===== src/rtl/vram_pkg.sv =====
// Shared constants and types for the VRAM arbiter and its fill sequencer.
package vram_pkg;

    localparam int VRAM_WIDTH  = 160;
    localparam int VRAM_HEIGHT = 90;
    localparam int VRAM_SIZE   = VRAM_WIDTH * VRAM_HEIGHT;
    localparam int ADDR_W      = 14;
    localparam int DATA_W      = 24;

    localparam logic [DATA_W-1:0] FILL_FG = 24'hFFFFFF;
    localparam logic [DATA_W-1:0] FILL_BG = 24'h000000;

    typedef enum logic {
        FILL_IDLE = 1'b0,
        FILL_RUN  = 1'b1
    } fill_state_t;

endpackage


===== src/rtl/vram_arbiter_if.sv =====
// Bus bundle between the VRAM arbiter, its requesters and the RAM port.
// Optional statistics outputs exist only when VRAM_ARB_STATS_EN is defined.
interface vram_arbiter_if #(
    parameter int ADDR_W = vram_pkg::ADDR_W,
    parameter int DATA_W = vram_pkg::DATA_W
);
    logic              rd_req;
    logic [ADDR_W-1:0] rd_addr;
    logic              rd_valid;
    logic [DATA_W-1:0] rd_data;

    logic              wr_valid;
    logic              wr_ready;
    logic [ADDR_W-1:0] wr_addr;
    logic [DATA_W-1:0] wr_data;

    logic              fill_start;
    logic              fill_invert;
    logic              fill_busy;
    logic              fill_done;

    logic              ram_en;
    logic              ram_we;
    logic [ADDR_W-1:0] ram_addr;
    logic [DATA_W-1:0] ram_wdata;
    logic [DATA_W-1:0] ram_rdata;

`ifdef VRAM_ARB_STATS_EN
    logic [15:0]       stat_wr_stall;
    logic [15:0]       stat_fill_stall;

    modport slave (
        input  rd_req, rd_addr, wr_valid, wr_addr, wr_data,
               fill_start, fill_invert, ram_rdata,
        output rd_valid, rd_data, wr_ready, fill_busy, fill_done,
               ram_en, ram_we, ram_addr, ram_wdata,
               stat_wr_stall, stat_fill_stall
    );

    modport master (
        output rd_req, rd_addr, wr_valid, wr_addr, wr_data,
               fill_start, fill_invert, ram_rdata,
        input  rd_valid, rd_data, wr_ready, fill_busy, fill_done,
               ram_en, ram_we, ram_addr, ram_wdata,
               stat_wr_stall, stat_fill_stall
    );
`else
    modport slave (
        input  rd_req, rd_addr, wr_valid, wr_addr, wr_data,
               fill_start, fill_invert, ram_rdata,
        output rd_valid, rd_data, wr_ready, fill_busy, fill_done,
               ram_en, ram_we, ram_addr, ram_wdata
    );

    modport master (
        output rd_req, rd_addr, wr_valid, wr_addr, wr_data,
               fill_start, fill_invert, ram_rdata,
        input  rd_valid, rd_data, wr_ready, fill_busy, fill_done,
               ram_en, ram_we, ram_addr, ram_wdata
    );
`endif

endinterface


===== src/rtl/vram_fill_seq.sv =====
// Split-screen fill sequencer: walks every VRAM word once, left half BG and
// right half FG (swapped when invert is latched), pausing while stalled.
module vram_fill_seq
    import vram_pkg::*;
#(
    parameter int                VRAM_WIDTH  = vram_pkg::VRAM_WIDTH,
    parameter int                VRAM_HEIGHT = vram_pkg::VRAM_HEIGHT,
    parameter int                ADDR_W      = vram_pkg::ADDR_W,
    parameter int                DATA_W      = vram_pkg::DATA_W,
    parameter logic [DATA_W-1:0] FILL_FG     = vram_pkg::FILL_FG,
    parameter logic [DATA_W-1:0] FILL_BG     = vram_pkg::FILL_BG
) (
    input  logic              clk_pixel,
    input  logic              rst_n,
    input  logic              start,
    input  logic              invert,
    input  logic              stall,
    output logic              busy,
    output logic              done,
    output logic [ADDR_W-1:0] addr,
    output logic [DATA_W-1:0] data
);
    // state     | meaning
    // FILL_IDLE | waiting for start; done pulses here for one cycle after a fill
    // FILL_RUN  | one write per unstalled cycle at idx, until the last word

    localparam int                COL_W    = $clog2(VRAM_WIDTH);
    localparam logic [ADDR_W-1:0] LAST_IDX = ADDR_W'(VRAM_WIDTH * VRAM_HEIGHT - 1);
    localparam logic [COL_W-1:0]  LAST_COL = COL_W'(VRAM_WIDTH - 1);
    localparam logic [COL_W-1:0]  MID_COL  = COL_W'(VRAM_WIDTH / 2);

    fill_state_t       state, state_nxt;
    logic [ADDR_W-1:0] idx, idx_nxt;
    logic [COL_W-1:0]  col, col_nxt;
    logic              inv_q, inv_nxt;
    logic              done_nxt;

    always_ff @(posedge clk_pixel or negedge rst_n) begin
        if (!rst_n) begin
            state <= FILL_IDLE;
            idx   <= '0;
            col   <= '0;
            inv_q <= 1'b0;
            done  <= 1'b0;
        end else begin
            state <= state_nxt;
            idx   <= idx_nxt;
            col   <= col_nxt;
            inv_q <= inv_nxt;
            done  <= done_nxt;
        end
    end

    always_comb begin
        state_nxt = state;
        idx_nxt   = idx;
        col_nxt   = col;
        inv_nxt   = inv_q;
        done_nxt  = 1'b0;
        case (state)
            FILL_IDLE: begin
                if (start) begin
                    state_nxt = FILL_RUN;
                    idx_nxt   = '0;
                    col_nxt   = '0;
                    inv_nxt   = invert;
                end
            end
            FILL_RUN: begin
                if (!stall) begin
                    idx_nxt = idx + 1'b1;
                    col_nxt = (col == LAST_COL) ? '0 : col + 1'b1;
                    if (idx == LAST_IDX) begin
                        state_nxt = FILL_IDLE;
                        done_nxt  = 1'b1;
                    end
                end
            end
            default: state_nxt = FILL_IDLE;
        endcase
    end

    assign busy = (state == FILL_RUN);
    assign addr = idx;
    // Column exactly at the midpoint still belongs to the left (BG) half.
    assign data = ((col > MID_COL) ^ inv_q) ? FILL_FG : FILL_BG;

endmodule


===== src/rtl/vram_arbiter.sv =====
// Single-port VRAM arbiter: scanout reads beat the fill sequencer, which beats
// the write port. Define VRAM_ARB_STATS_EN to add saturating stall counters.
module vram_arbiter
    import vram_pkg::*;
#(
    parameter int                VRAM_WIDTH  = vram_pkg::VRAM_WIDTH,
    parameter int                VRAM_HEIGHT = vram_pkg::VRAM_HEIGHT,
    parameter int                ADDR_W      = vram_pkg::ADDR_W,
    parameter int                DATA_W      = vram_pkg::DATA_W,
    parameter logic [DATA_W-1:0] FILL_FG     = vram_pkg::FILL_FG,
    parameter logic [DATA_W-1:0] FILL_BG     = vram_pkg::FILL_BG
) (
    input  logic           clk_pixel,
    input  logic           rst_n,
    vram_arbiter_if.slave  bus
);

    logic              fill_busy;
    logic              fill_done;
    logic [ADDR_W-1:0] fill_addr;
    logic [DATA_W-1:0] fill_data;
    logic              rd_valid_q;
    logic              wr_ready;

    vram_fill_seq #(
        .VRAM_WIDTH  (VRAM_WIDTH),
        .VRAM_HEIGHT (VRAM_HEIGHT),
        .ADDR_W      (ADDR_W),
        .DATA_W      (DATA_W),
        .FILL_FG     (FILL_FG),
        .FILL_BG     (FILL_BG)
    ) u_fill_seq (
        .clk_pixel (clk_pixel),
        .rst_n     (rst_n),
        .start     (bus.fill_start),
        .invert    (bus.fill_invert),
        .stall     (bus.rd_req),
        .busy      (fill_busy),
        .done      (fill_done),
        .addr      (fill_addr),
        .data      (fill_data)
    );

    always_ff @(posedge clk_pixel or negedge rst_n) begin
        if (!rst_n) rd_valid_q <= 1'b0;
        else        rd_valid_q <= bus.rd_req;
    end

    // Held low while reset is asserted so nothing is accepted out of reset.
    assign wr_ready = rst_n && !bus.rd_req && !fill_busy;

    always_comb begin
        bus.ram_en    = 1'b0;
        bus.ram_we    = 1'b0;
        bus.ram_addr  = '0;
        bus.ram_wdata = '0;
        if (bus.rd_req) begin
            bus.ram_en   = 1'b1;
            bus.ram_addr = bus.rd_addr;
        end else if (fill_busy) begin
            bus.ram_en    = 1'b1;
            bus.ram_we    = 1'b1;
            bus.ram_addr  = fill_addr;
            bus.ram_wdata = fill_data;
        end else if (bus.wr_valid && wr_ready) begin
            bus.ram_en    = 1'b1;
            bus.ram_we    = 1'b1;
            bus.ram_addr  = bus.wr_addr;
            bus.ram_wdata = bus.wr_data;
        end
    end

    assign bus.rd_valid  = rd_valid_q;
    assign bus.rd_data   = bus.ram_rdata;
    assign bus.wr_ready  = wr_ready;
    assign bus.fill_busy = fill_busy;
    assign bus.fill_done = fill_done;

`ifdef VRAM_ARB_STATS_EN
    logic [15:0] stat_wr_q;
    logic [15:0] stat_fill_q;

    always_ff @(posedge clk_pixel or negedge rst_n) begin
        if (!rst_n) begin
            stat_wr_q   <= '0;
            stat_fill_q <= '0;
        end else if (bus.fill_start) begin
            stat_wr_q   <= '0;
            stat_fill_q <= '0;
        end else begin
            if (bus.wr_valid && !wr_ready && stat_wr_q != 16'hFFFF)
                stat_wr_q <= stat_wr_q + 16'd1;
            if (fill_busy && bus.rd_req && stat_fill_q != 16'hFFFF)
                stat_fill_q <= stat_fill_q + 16'd1;
        end
    end

    assign bus.stat_wr_stall   = stat_wr_q;
    assign bus.stat_fill_stall = stat_fill_q;
`endif

endmodule


===== src/flat_wrapper.sv =====
// flat-port wrapper written by rule: the top's interface ports become plain ports
module vram_arbiter_flat import vram_pkg::*;
#(
    parameter int                VRAM_WIDTH  = vram_pkg::VRAM_WIDTH,
    parameter int                VRAM_HEIGHT = vram_pkg::VRAM_HEIGHT,
    parameter int                ADDR_W      = vram_pkg::ADDR_W,
    parameter int                DATA_W      = vram_pkg::DATA_W,
    parameter logic [DATA_W-1:0] FILL_FG     = vram_pkg::FILL_FG,
    parameter logic [DATA_W-1:0] FILL_BG     = vram_pkg::FILL_BG
)
  (clk_pixel, rst_n, bus_rd_req, bus_rd_addr, bus_wr_valid, bus_wr_addr, bus_wr_data, bus_fill_start, bus_fill_invert, bus_ram_rdata, bus_rd_valid, bus_rd_data, bus_wr_ready, bus_fill_busy, bus_fill_done, bus_ram_en, bus_ram_we, bus_ram_addr, bus_ram_wdata);
  vram_arbiter_if #(.ADDR_W(ADDR_W), .DATA_W(DATA_W)) bus_i ();
  input  logic clk_pixel;
  input  logic rst_n;
  input wire logic [$bits(bus_i.rd_req)-1:0] bus_rd_req;
  input wire logic [$bits(bus_i.rd_addr)-1:0] bus_rd_addr;
  input wire logic [$bits(bus_i.wr_valid)-1:0] bus_wr_valid;
  input wire logic [$bits(bus_i.wr_addr)-1:0] bus_wr_addr;
  input wire logic [$bits(bus_i.wr_data)-1:0] bus_wr_data;
  input wire logic [$bits(bus_i.fill_start)-1:0] bus_fill_start;
  input wire logic [$bits(bus_i.fill_invert)-1:0] bus_fill_invert;
  input wire logic [$bits(bus_i.ram_rdata)-1:0] bus_ram_rdata;
  output wire logic [$bits(bus_i.rd_valid)-1:0] bus_rd_valid;
  output wire logic [$bits(bus_i.rd_data)-1:0] bus_rd_data;
  output wire logic [$bits(bus_i.wr_ready)-1:0] bus_wr_ready;
  output wire logic [$bits(bus_i.fill_busy)-1:0] bus_fill_busy;
  output wire logic [$bits(bus_i.fill_done)-1:0] bus_fill_done;
  output wire logic [$bits(bus_i.ram_en)-1:0] bus_ram_en;
  output wire logic [$bits(bus_i.ram_we)-1:0] bus_ram_we;
  output wire logic [$bits(bus_i.ram_addr)-1:0] bus_ram_addr;
  output wire logic [$bits(bus_i.ram_wdata)-1:0] bus_ram_wdata;
  assign bus_i.rd_req = bus_rd_req;
  assign bus_i.rd_addr = bus_rd_addr;
  assign bus_i.wr_valid = bus_wr_valid;
  assign bus_i.wr_addr = bus_wr_addr;
  assign bus_i.wr_data = bus_wr_data;
  assign bus_i.fill_start = bus_fill_start;
  assign bus_i.fill_invert = bus_fill_invert;
  assign bus_i.ram_rdata = bus_ram_rdata;
  assign bus_rd_valid = bus_i.rd_valid;
  assign bus_rd_data = bus_i.rd_data;
  assign bus_wr_ready = bus_i.wr_ready;
  assign bus_fill_busy = bus_i.fill_busy;
  assign bus_fill_done = bus_i.fill_done;
  assign bus_ram_en = bus_i.ram_en;
  assign bus_ram_we = bus_i.ram_we;
  assign bus_ram_addr = bus_i.ram_addr;
  assign bus_ram_wdata = bus_i.ram_wdata;
  vram_arbiter #(.VRAM_WIDTH(VRAM_WIDTH), .VRAM_HEIGHT(VRAM_HEIGHT), .ADDR_W(ADDR_W), .DATA_W(DATA_W), .FILL_FG(FILL_FG), .FILL_BG(FILL_BG)) u_core (.clk_pixel(clk_pixel), .rst_n(rst_n), .bus(bus_i));
endmodule

===== config.mk =====
export PLATFORM = ihp-sg13g2
export DESIGN_NAME = vram_arbiter_flat
export DESIGN_NICKNAME = d
export VERILOG_FILES = /design/src/rtl/vram_pkg.sv /design/src/rtl/vram_arbiter_if.sv /design/src/rtl/vram_fill_seq.sv /design/src/rtl/vram_arbiter.sv /design/src/flat_wrapper.sv
export SDC_FILE = /design/constraint.sdc
export NUM_CORES = 1
export LEC_CHECK = 0
export BUFFER_PORTS_ARGS = -buffer_cell sg13g2_buf_2
export CORE_MARGIN = 22
export CORE_UTILIZATION = 40
export DETAILED_ROUTE_END_ITERATION = 16
export PLACE_DENSITY = 0.87
export SLEW_MARGIN = 25
export SYNTH_ARGS = -nofsm -noshare
export SYNTH_HDL_FRONTEND = slang
export SYNTH_SLANG_ARGS = --single-unit

===== constraint.sdc =====
create_clock -name clk_pixel -period 1.4 [get_ports clk_pixel]
set_input_delay 0.42 -clock clk_pixel [delete_from_list [all_inputs] [get_ports clk_pixel]]
set_output_delay 0.42 -clock clk_pixel [all_outputs]
set_load 0.01 [all_outputs]

Word-level counts from Yosys, hierarchy flattened --
Cells that the tools add are included.
Cells by class: bitwise gates (word level) 2, divide/modulo/power cells 0, multipliers 0, equal/unequal tests 4, reductions and logical operators 7, add/sub/neg operators 2, shift-type cells 0, order comparisons 1, mux-type cells 25
Operator list (number):
- 24-bit two-way mux | 4
- 14-bit two-way mux | 5
- 14-bit one-hot mux with 2 select lines | 1
- 8-bit two-way mux | 3
- 8-bit one-hot mux with 2 select lines | 1
- 14-bit by 1-bit adder with 14-bit output, second input constant | 1
- 14-bit == test, second input constant | 1
- 1-bit two-way mux | 10
- 8-bit by 1-bit adder with 8-bit output, second input constant | 1
- 8-bit == test, second input constant | 1
- 8-bit by 7-bit greater-than comparator with 1-bit output, second input constant | 1
- 2-bit != test, second input constant | 2
- 2-bit AND reduction | 2
- 1-bit logical AND | 3
- 1-bit zero test | 2
- 1-bit one-hot mux with 2 select lines | 1
- 1-bit NOT | 1
- 1-bit bitwise XOR | 1
Storage, ports and cells: word-level logic and storage cells 47, bits in latches 0, ROM bits 0, memories kept 0, RAM bits 0, input port bits 82, output and inout bits 68, flip-flop bits (word level) 26

Depth between registers and ports, before layout --
Gate-level depths: netlist of run 1.
depth after elaboration 7, depth in mapped cells 7, gate-level depth less buffers 4

By module --
A second synthesis of run 1 with hierarchy kept.
Second synthesis, totals: cells, all modules 316, area, all modules 3840.6 um^2
By module, submodules not included:
- vram_fill_seq | cells an instance 157, sequential area each 1224.7 um^2, area each 2500.2 um^2, instances 1
- vram_arbiter | cells an instance 159, sequential area each 49.0 um^2, area each 1340.4 um^2, instances 1

Least setup slack after synthesis of run 1 --
OpenSTA, ideal clock, no wires.
path kind input -> output, from input bus_rd_req, to output bus_ram_addr[4], path buffers 2, data arrival time 1.043 ns, setup slack -0.063 ns, required time 0.980 ns, stages 6, path through nor2_1 and3_1 buf_1 buf_2 a22oi_1 o21ai_1
Between the ends: word-level cells in the longest chain between the ends 7
RTL lines:
- start, declared | line flat_wrapper.sv:15 | input wire logic [$bits(bus_i.rd_req)-1:0] bus_rd_req;
- 1-bit zero test | line vram_arbiter.sv:50 | assign wr_ready = rst_n && !bus.rd_req && !fill_busy;
- 1-bit logical AND (2 in series) | line vram_arbiter.sv:50
- 1-bit logical AND | line vram_arbiter.sv:65 | end else if (bus.wr_valid && wr_ready) begin
- 14-bit two-way mux | line vram_arbiter.sv:65
- 14-bit two-way mux | line vram_arbiter.sv:60 | end else if (fill_busy) begin
- 14-bit two-way mux * | line vram_arbiter.sv:57 | if (bus.rd_req) begin
- end, declared | line flat_wrapper.sv:30 | output wire logic [$bits(bus_i.ram_addr)-1:0] bus_ram_addr;
Mark *: on every way between the ends. The rest lies on a longest branch, timed or not.

Worst setup path in the final report of run 1 --
from input bus_rd_req, to output bus_ram_wdata[5]
Between the ends: word-level cells in the longest chain between the ends 7
RTL lines:
- 1-bit zero test | line vram_arbiter.sv:50
- 1-bit logical AND (2 in series) | line vram_arbiter.sv:50
- 1-bit logical AND | line vram_arbiter.sv:65
- 24-bit two-way mux | line vram_arbiter.sv:65
- 24-bit two-way mux | line vram_arbiter.sv:60
- 24-bit two-way mux * | line vram_arbiter.sv:57
- end, declared | line flat_wrapper.sv:31 | output wire logic [$bits(bus_i.ram_wdata)-1:0] bus_ram_wdata;
Marks and branches as above.

==> run metrics, run 1 <==
Ant. Diodes 0; DP HPWL about 8300 microns; # rows 24; Die Area around 19,000 sq um; total grt overflow 0; Finished Cell Area ~5000 sq um; cell family with most CP delay buffers and inverters; Compound-Gate Fraction of Synth Area 0.182; Slew Viols, Final 0; Pre-Repair DR Iteration Count 4; Hold Vio Cnt, Final 0; H-tree depth 2; worst-path cell chain buf_16, buf_8, nand2b_1, nor3_2, buf_2, buf_8, a21oi_2, nand2_1, buf_2; number of antenna violations at the first check in global routing 0; CTS buffer count 5; xor and xnor fraction of the mapped netlist area 0.0241; DP Cell Count between 300 and 400; Post-Syn Instances 276; main combinational cell family by area after synthesis simple AND/OR/NAND/NOR gates; CP Launch Type input port; post-route minimum period ~1600 ps; DR vias 2,318; share of layout cells above drive strength 1 0.387; GRT Total Usage 0.0704; outcome finished with violations; first-iteration detailed-routing DRC count 159; Post-synth top flop dfrbpq_1; Chip Width 139 microns; Non-Filler Instances roughly 400; post-synthesis sequential area ratio 0.353; CTS root buf buf_4; TritonCTS clock tree built; Worst setup EP type output pin; # setup viols final 40; final WL 10,500 microns; final worst slack -183 ps; top cells by area, synth dfrbpq_1 (35%), nand2_1 (9.6%), a21oi_1 (6.8%), o21ai_1 (6.5%), buf_1 (6.4%); post-synthesis cell type count 29; Worst Skew between 3 and 4 ps; Post-route DRC 0; failing checks negative setup slack; Fmax between 600 and 700 MHz; clock latency at the later pin of the worst-skew pair around 190 ps; pin count of the biggest net entering global routing 9; maximum clock insertion buffer count 2; RSZ-0062 raised after global routing true; slowest CP cell buf_2; Buffers on Ports around 100; RD Place Congestion 0.630; first-pass GRT wire length 15,200 microns; worst slew pin tran around 260 ps; VDD IR max about 7.4 mV; WS Path Type input port to output pin; fin crit share 1.13; Initial Util 0.421; syn nets roughly 360; Placeable Area 8580 sq um; Final nets roughly 480; Mean Syn Cell Area between 10 and 15 sq um; mux share of post-synthesis cell area 0.0352; Rel. slew slack 0.896; vias per cell between 5 and 6; number of global-route vias before repair approximately 2,200; register clock-pin slew on the reported worst setup and hold paths approximately 50 ps; commonest non-fill, non-tap cells in the layout buf_2 (108), nand2_1 (48), buf_1 (30); PD cells 421 nW/um^2; Max Cap Viol 0; Tap Cells 0; clock sink count 26; setup_tns -5800 ps; overall power around 2100 uW; Cell Area, Placed approximately 4500 sq um; post-synthesis simple-gate area fraction 0.276; Synth top area share 0.353; synthesized area between 3000 and 4000 sq um; most area-hungry cell type in the Yosys netlist dfrbpq_1; Max stage delay on crit path ~130 ps; commonest non-fill, non-tap cell in the layout buf_2; CP Buf/Inv Count 5; Syn. warnings 1; Worst Hold Class flop to flop; Leakage roughly 0.27 uW; ANT nets after route 0; Max FO, Critical Path 6; Critical Path RT 980 ps; Routed WL per cell roughly 27 microns; fin util 0.578; flops & latches, synth 26; height of the die between 100 and 150 microns; max-fanout violation count 0; P&R area growth vs syn 37.4%; Worst EP arrival 1160 ps; hold-fix buffer count after cts 0; # IOs 150
==> report_power, final <==
group	total (uW)	internal, uW	switching (uW)
combinational	520	256	264
sequential	1270	1190	84.0
clock	295	136	159
==> worst register-to-register path, stage delays in order (launching register included) <==
cell and delay [ps]:
dfrbpq_2 210, buf_1 120, buf_1 170, nand3b_1 130, or3_1 210, buf_4 120, nor2_2 70, mux2_1 160
==> sequential cells by signal, summed over array words and instances, names as in the netlist <==
name and count:
u_core.u_fill_seq.done 1, u_core.u_fill_seq.col 8, u_core.u_fill_seq.inv_q 1, u_core.u_fill_seq.addr 14, u_core.bus.rd_valid 1, u_core.u_fill_seq.busy 1
==> logic make-up (layout without fill, tap and decap cells) <==
group | count (synthesis) | count (layout)
and+or+nand+nor | 115 | 115
AOI/OAI and AO/OA | 69 | 69
buffers and inverters | 53 | 172
DFF | 26 | 26
muxes | 7 | 7
xor gates and xnor gates | 6 | 6
==> Yosys cell counts (all sizes together), types with 4 or more instances <==
cell,n
a22oi,14
and2,4
xnor2,4
nand4,6
a21oi,27
inv,10
nor2,21
nand2b,6
dfrbpq,26
or3,4
nor3,4
mux2,7
nand2,48
o21ai,26
nand3,9
buf,43
==> final cells by class <==
type	count	area, sq um
clock buffers	5	72.6
fillers	470	3620
clock inverters	2	10.9
inverters	10	54.4
flip-flops and latches	26	1280
multi-input cells	197	1960
repair buffers	155	1590
==> path summary, 6_finish.rpt <==
kind / to / from / depth (start not counted) / slack [ps]
min reg2reg: u_core.u_fill_seq.addr[0] / u_core.u_fill_seq.addr[0] / 2 / 360
max in group asynchronous: u_core.u_fill_seq.addr[2] / rst_n / 3 / 450
max: bus_ram_wdata[5] / bus_rd_req / 9 / -180
min: u_core.u_fill_seq.addr[0] / u_core.u_fill_seq.addr[0] / 2 / 360
min in group asynchronous: u_core.u_fill_seq.addr[7] / rst_n / 2 / 660
max reg2reg: u_core.u_fill_seq.addr[10] / u_core.u_fill_seq.busy / 7 / 110
==> metrics by stage <==
step	hold slack [ps]	setup slack [ps]
2_1_floorplan	293	-6.76
3_3_place_gp	322	-160
3_5_place_dp	345	-206
4_1_cts	362	-164
5_1_grt	372	-221
6_report	356	-183
==> repair_timing <==
action | CTS | global route
setup buffers | 6 | 2
gates resized for setup | 29 | 19
setup endpoints to repair | 40 | 45
pin swaps | 14 | 5
==> metal layers <==
metal   GRT usage  wire (microns)  vias up
Metal2      0.169            5330     1073
Metal4    0.00217             270        2
Metal3      0.117            4880       63
Metal5          0               7        -
Metal1          -               -     1180
No activity file was read; power rests on OpenSTA's default activity.
==> run 2, diff against run 1 <==
- PLACE_DENSITY: 0.87 -> 0.79
==> run 2 against run 1 <==
  * Register-to-register slack improved by 90 ps
  * Maximum frequency grew 2.5%
  * Total power is 3.7% higher
  * Largest cell class unchanged
  * Sequential share of layout area shrank 2.0 points
  * Critical path type unchanged
  * The run still ends with negative setup slack unresolved
  * Die area is the same
  * Wire length grew 1.8%
  * Clock power decreased by 2%
  * First-iteration DRC count grew 23%
  * Sequential power hardly changed
==> run metrics, run 2 (synthesis results as in run 1) <==
outcome finished with violations; failing checks negative setup slack; sequential power share 0.586; RSZ-0062 raised after global routing true; first-pass GRT wire length approximately 15,000 microns; cell mode on critical path buf_8; Worst Hold Class input port to flop; Worst Skew around 2.4 ps; # IOs 150; final WL ~11,000 microns; first-iteration detailed-routing DRC count between 150 and 200; max FFs per register 14; Buffers on Ports approximately 100; RD Place Congestion 0.620; Initial Util 0.421; DP HPWL between 8000 and 9000 microns; Tap Cells 0; PD cells 403 nW/um^2; Routed WL per cell 26.7 microns; # setup viols final 40; overall power around 2200 uW; clock latency at the later pin of the worst-skew pair ~200 ps; register clock-pin slew on the reported worst setup and hold paths about 50 ps; Comb pwr share 0.280; Worst EP arrival ~1100 ps; Leakage around 0.25 uW; height of the die between 100 and 150 microns; commonest non-fill, non-tap cells in the layout buf_2 (88), buf_1 (38), buf_8 (27); H-tree depth 2; slowest CP cell and3_2; maximum clock insertion buffer count 2; P&R area growth vs syn 48.9%; cell family with most CP delay buffers and inverters; CP Buf/Inv Count 4; Placeable Area around 8600 sq um; Finished Cell Area 5380 sq um; Max FO, Critical Path 7; worst-path cell chain buf_16, nor2_2, and3_2, buf_8, buf_8, a21oi_1, nand2_2, buf_8; Chip Width about 140 microns; Worst setup EP type output pin; Switch Pwr just over 500 uW; worst slew pin tran approximately 210 ps; total grt overflow 0; DR vias 2,277; Ant. Diodes 0; commonest non-fill, non-tap cell in the layout buf_2; ANT nets after route 0; Post-route DRC 0; CTS buffer count 5; post-route minimum period roughly 1500 ps; number of antenna violations at the first check in global routing 0; Pre-Repair DR Iteration Count 4; cell-internal power 1650 uW; Max Cap Viol 0; max-fanout violation count 0; CTS root buf buf_4; final worst slack -145 ps; Fmax 647 MHz; Max stage delay on crit path roughly 180 ps; Cell Area, Placed 4600 sq um; Hold Vio Cnt, Final 0; WS Path Type input port to output pin; Slew Viols, Final 0; pin count of the biggest net entering global routing 9; clock power share 0.134; GRT Total Usage 0.0709; clock sink count 26; Die Area between 15,000 and 20,000 sq um; number of global-route vias before repair 2,244; share of layout cells above drive strength 1 0.428; # rows 24; vias per cell ~5.7; Critical Path RT just under 1000 ps; Final nets 482; VDD IR max between 5 and 6 mV; Rel. slew slack 0.917; CP Launch Type input port; Net Sw Frac 0.238; TritonCTS clock tree built; fin crit share 1.10
## run 2: cell count changes in the layout (fill, tap and decap cells not counted), moves of 3 or more
cell | previous run | this run
buf_1 | 30 | 38
buf_16 | 1 | 4
buf_2 | 108 | 88
buf_8 | 13 | 27
nand2_1 | 48 | 25
nand2_2 | 0 | 23
## run 2: final cells by class
| class | instances | area (sq um) |
|---|---|---|
| multi-input cells | 197 | 2030 |
| inverters | 10 | 54.4 |
| flip-flops and latches | 26 | 1280 |
| fillers | 452 | 3200 |
| repair buffers | 160 | 1940 |
| clock buffers | 5 | 72.6 |
| clock inverters | 2 | 10.9 |
## run 2: worst paths after layout
path / slack, ps / start / endpoint / depth (start not counted)
setup / recovery: -150 / bus_rd_req / bus_ram_wdata[13] / 8
hold / removal: 310 / bus_rd_req / u_core.bus.rd_valid / 1
setup reg to reg: 200 / u_core.u_fill_seq.busy / u_core.u_fill_seq.addr[8] / 6
hold reg to reg: 340 / u_core.u_fill_seq.col[7] / u_core.u_fill_seq.col[7] / 2
max in group asynchronous: 140 / rst_n / u_core.u_fill_seq.col[1] / 5
min in group asynchronous: 600 / rst_n / u_core.u_fill_seq.addr[13] / 2
## run 2: per-stage QoR
step,instances,TNS (ps),utilization,hold WS [ps],worst slack [ps]
floorplan,276,-55.9,-,293,-6.76
global placement,388,-7920,0.536,321,-218
detailed placement,388,-9100,0.536,328,-243
CTS,399,-5330,0.608,308,-167
global route,400,-7400,0.627,294,-213
finish,400,-4840,0.627,311,-145
## run 2: power groups by stage
stage / clock network (uW) / registers (uW) / logic [uW]
after floorplan: 0 / 1270 / 295
after global placement: 0 / 1280 / 491
after detailed placement: 0 / 1280 / 515
after CTS: 293 / 1270 / 570
after global routing: 323 / 1280 / 657
final: 290 / 1270 / 607
## run 2: timing repair
item | CTS | global route
pin swaps | 24 | 10
hold buffers | 0 | 0
setup endpoints to repair | 40 | 40
resized for setup | 71 | 12
setup buffers | 4 | 1
gates cloned | 0 | 0
## run 2: per-layer routing
layer   vias up  track usage  wire (microns)  share of wire
Metal1     1187            -               -              -
Metal2     1025        0.177            5680           0.53
Metal3       60        0.114            4720           0.44
Metal4        5     0.000724             252          0.024
Metal5        -            0              21         0.0020
==> run 3, diff against run 2 <==
- ABC_CLOCK_PERIOD_IN_PS: not set -> 1400
- CORE_UTILIZATION: 40 -> 41
- SYNTH_HIERARCHICAL: not set -> 1
- TNS_END_PERCENT: not set -> 10
==> run 3 against run 2 <==
  * The flow still finishes with violations (negative setup slack)
  * Flip-flop and latch count did not move
  * Synthesized area rose by 6.4%
  * First-iteration DRC count fell by 34%
  * Synthesized cell count rose by 14%
  * Critical endpoint is now bus_ram_wdata[12]
  * Largest power group unchanged
==> run metrics, run 3 <==
outcome finished with violations; failing checks negative setup slack; worst slew pin tran between 200 and 250 ps; TritonCTS clock tree built; pin count of the biggest net entering global routing 9; post-synthesis simple-gate area fraction 0.228; ANT nets after route 0; Worst setup EP type output pin; share of layout cells above drive strength 1 0.357; Synth top area share 0.332; Max FO, Critical Path 7; post-route minimum period around 1700 ps; Max stage delay on crit path 200 ps; Pre-Repair DR Iteration Count 4; CP Launch Type flop; Crit. Startpoint u_core/u_fill_seq/col[3]; R2R Setup Slk approximately 180 ps; main combinational cell family by area after synthesis simple AND/OR/NAND/NOR gates; Syn. warnings 5; Leakage about 0.28 uW; xor and xnor fraction of the mapped netlist area 0.0378; Die Area 19,800 sq um; post-synthesis cell type count 30; Worst Reg-to-Reg Cells 7; max FFs per register 14; CP Buf/Inv Count 3; cell family with most CP delay buffers and inverters; Slew Viols, Final 0; # IOs 150; VDD IR max 9.61 mV; CTS buffer count 5; worst-path cell chain or4_1, a21o_1, a21oi_2, xnor2_1, buf_8, buf_2, nand2_1, o21ai_1, buf_2; RD Place Congestion 0.593; P&R area growth vs syn 30.7%; overall power roughly 2500 uW; Post-Syn Instances 316; Mean Syn Cell Area about 12 sq um; slowest CP cell or4_1; number of global-route vias before repair 2,299; first-pass GRT wire length around 15,000 microns; post-synthesis sequential area ratio 0.332; maximum clock insertion buffer count 2; most area-hungry cell type in the Yosys netlist dfrbpq_1; register clock-pin slew on the reported worst setup and hold paths approximately 50 ps; synthesized area about 3800 sq um; fin crit share 1.24; final WL 9900 microns; H-tree depth 2; pre-CTS setup slack -209 ps; critical path depth 9; Critical Path RT 980 ps; wire length on Metal4 ~220 microns; Ant. Diodes 0; syn nets 398; Buffers on Ports about 100; Synth top cells by count buf_1 (50), inv_1 (45), o21ai_1 (44); DR vias 2,254; Worst Hold Class flop to flop; DP HPWL between 8000 and 9000 microns; Routed WL per cell 23.7 microns; # setup viols final 37; number of antenna violations at the first check in global routing 0; commonest non-fill, non-tap cell in the layout buf_2; cell mode on critical path buf_2; # rows 25; top cells by area, synth dfrbpq_1 (33%), o21ai_1 (10%), buf_1 (9.4%), inv_1 (6.4%), nand2_1 (6.2%); WS Path Type flop to output pin; RSZ-0062 raised after global routing true; Chip Width ~140 microns; PD cells ~490 nW/um^2; Hold Vio Cnt, Final 0; Compound-Gate Fraction of Synth Area 0.182; mux share of post-synthesis cell area 0.0189; total grt overflow 0; flops & latches, synth 26; Rel. slew slack 0.907; max-fanout violation count 0; Routed Metal3 length 4460 microns; Worst Skew 3.85 ps; Tap Cells 0; most numerous cell in the Yosys netlist buf_1; Initial Util 0.421; fin util 0.551; Fmax about 570 MHz; height of the die 141 microns; final worst slack -342 ps; GRT Total Usage 0.0671; clock sink count 26; CTS root buf buf_4; clock latency at the later pin of the worst-skew pair 200 ps; vias per cell approximately 5.4; Max Cap Viol 0; crit path to bus_ram_wdata[12]; first-iteration detailed-routing DRC count 129; Metal2 WL ~5200 microns; reg2reg start u_core/u_fill_seq/busy; reg2reg end u_core/u_fill_seq/addr[8]; Placeable Area between 9000 and 10,000 sq um; Final nets roughly 500; Post-route DRC 0; Post-synth top flop dfrbpq_1; Worst EP arrival around 1300 ps; commonest non-fill, non-tap cells in the layout buf_2 (106), inv_1 (47), o21ai_1 (44)
-- run 3: changes by cell type after synthesis, moves of 3 or more --
cell,delta
nand2b_1,-3
xor2_1,+5
inv_1,+35
mux2_1,-3
nor2_1,-5
o21ai_1,+18
nand2_1,-15
and4_1,+4
nor2b_1,+4
buf_1,+18
a21oi_1,-15
-- run 3: cell families (layout without fill, tap and decap cells) --
logic type             Yosys count  count (layout)
XOR/XNOR                        10              10
multiplexers                     4               4
AO/OA/AOI/OAI                   73              73
AND/OR/NAND/NOR                 97              97
buffers and inverters          106             207
flip-flops                      26              26
-- run 3: worst min path at each step --
| stage | start | endpoint | depth (start not counted) |
|---|---|---|---|
| final | u_core/u_fill_seq/addr[0] | u_core/u_fill_seq/addr[0] | 1 |
| after global routing | u_core/u_fill_seq/inv_q | u_core/u_fill_seq/inv_q | 1 |
| after CTS | u_core/u_fill_seq/addr[0] | u_core/u_fill_seq/addr[0] | 1 |
| after detailed placement | u_core/u_fill_seq/addr[0] | u_core/u_fill_seq/addr[0] | 1 |
| after global placement | u_core/u_fill_seq/addr[0] | u_core/u_fill_seq/addr[0] | 1 |
| after floorplan | u_core/u_fill_seq/col[0] | u_core/u_fill_seq/col[0] | 1 |
-- run 3: repair_timing --
action                                  CTS  global route
setup buffers                             0             1
hold buffers                              0             0
gates resized for setup                  23             8
pin swaps                                 3             2
endpoints found under the setup margin   37            37
hold endpoints to repair                  0             0
-- run 3: power breakdown --
group	total, uW	internal [uW]	switching [uW]
Combinational	838	431	407
Sequential	1320	1230	91.2
Clock	301	144	157
Total	2460	1800	655
-- run 3: through the flow --
stage               hold slack [ps]  instances  cell area [sq um]  TNS [ps]
global route                    368        417               5020    -12780
floorplan                       287        316               3850     -5960
detailed placement              332        408               4720     -6240
global placement                329        408               4720     -5820
CTS                             345        416               4990     -9440
finish                          343        417               5020     -9690
-- run 3: area by class of cell --
cell class	count	area, sq um
flip-flops and latches	26	1280
inverters	45	245
clock inverters	2	10.9
multi-input cells	184	1860
repair buffers	154	1550
fillers	557	4100
clock buffers	6	79.8
-- run 3: routing by layer --
metal   part of all wire  track usage  vias to the layer above
Metal5                 0            0                        -
Metal4             0.022      0.00380                        0
Metal3              0.45        0.105                       49
Metal2              0.53        0.167                      987
Metal1                 -            -                     1218
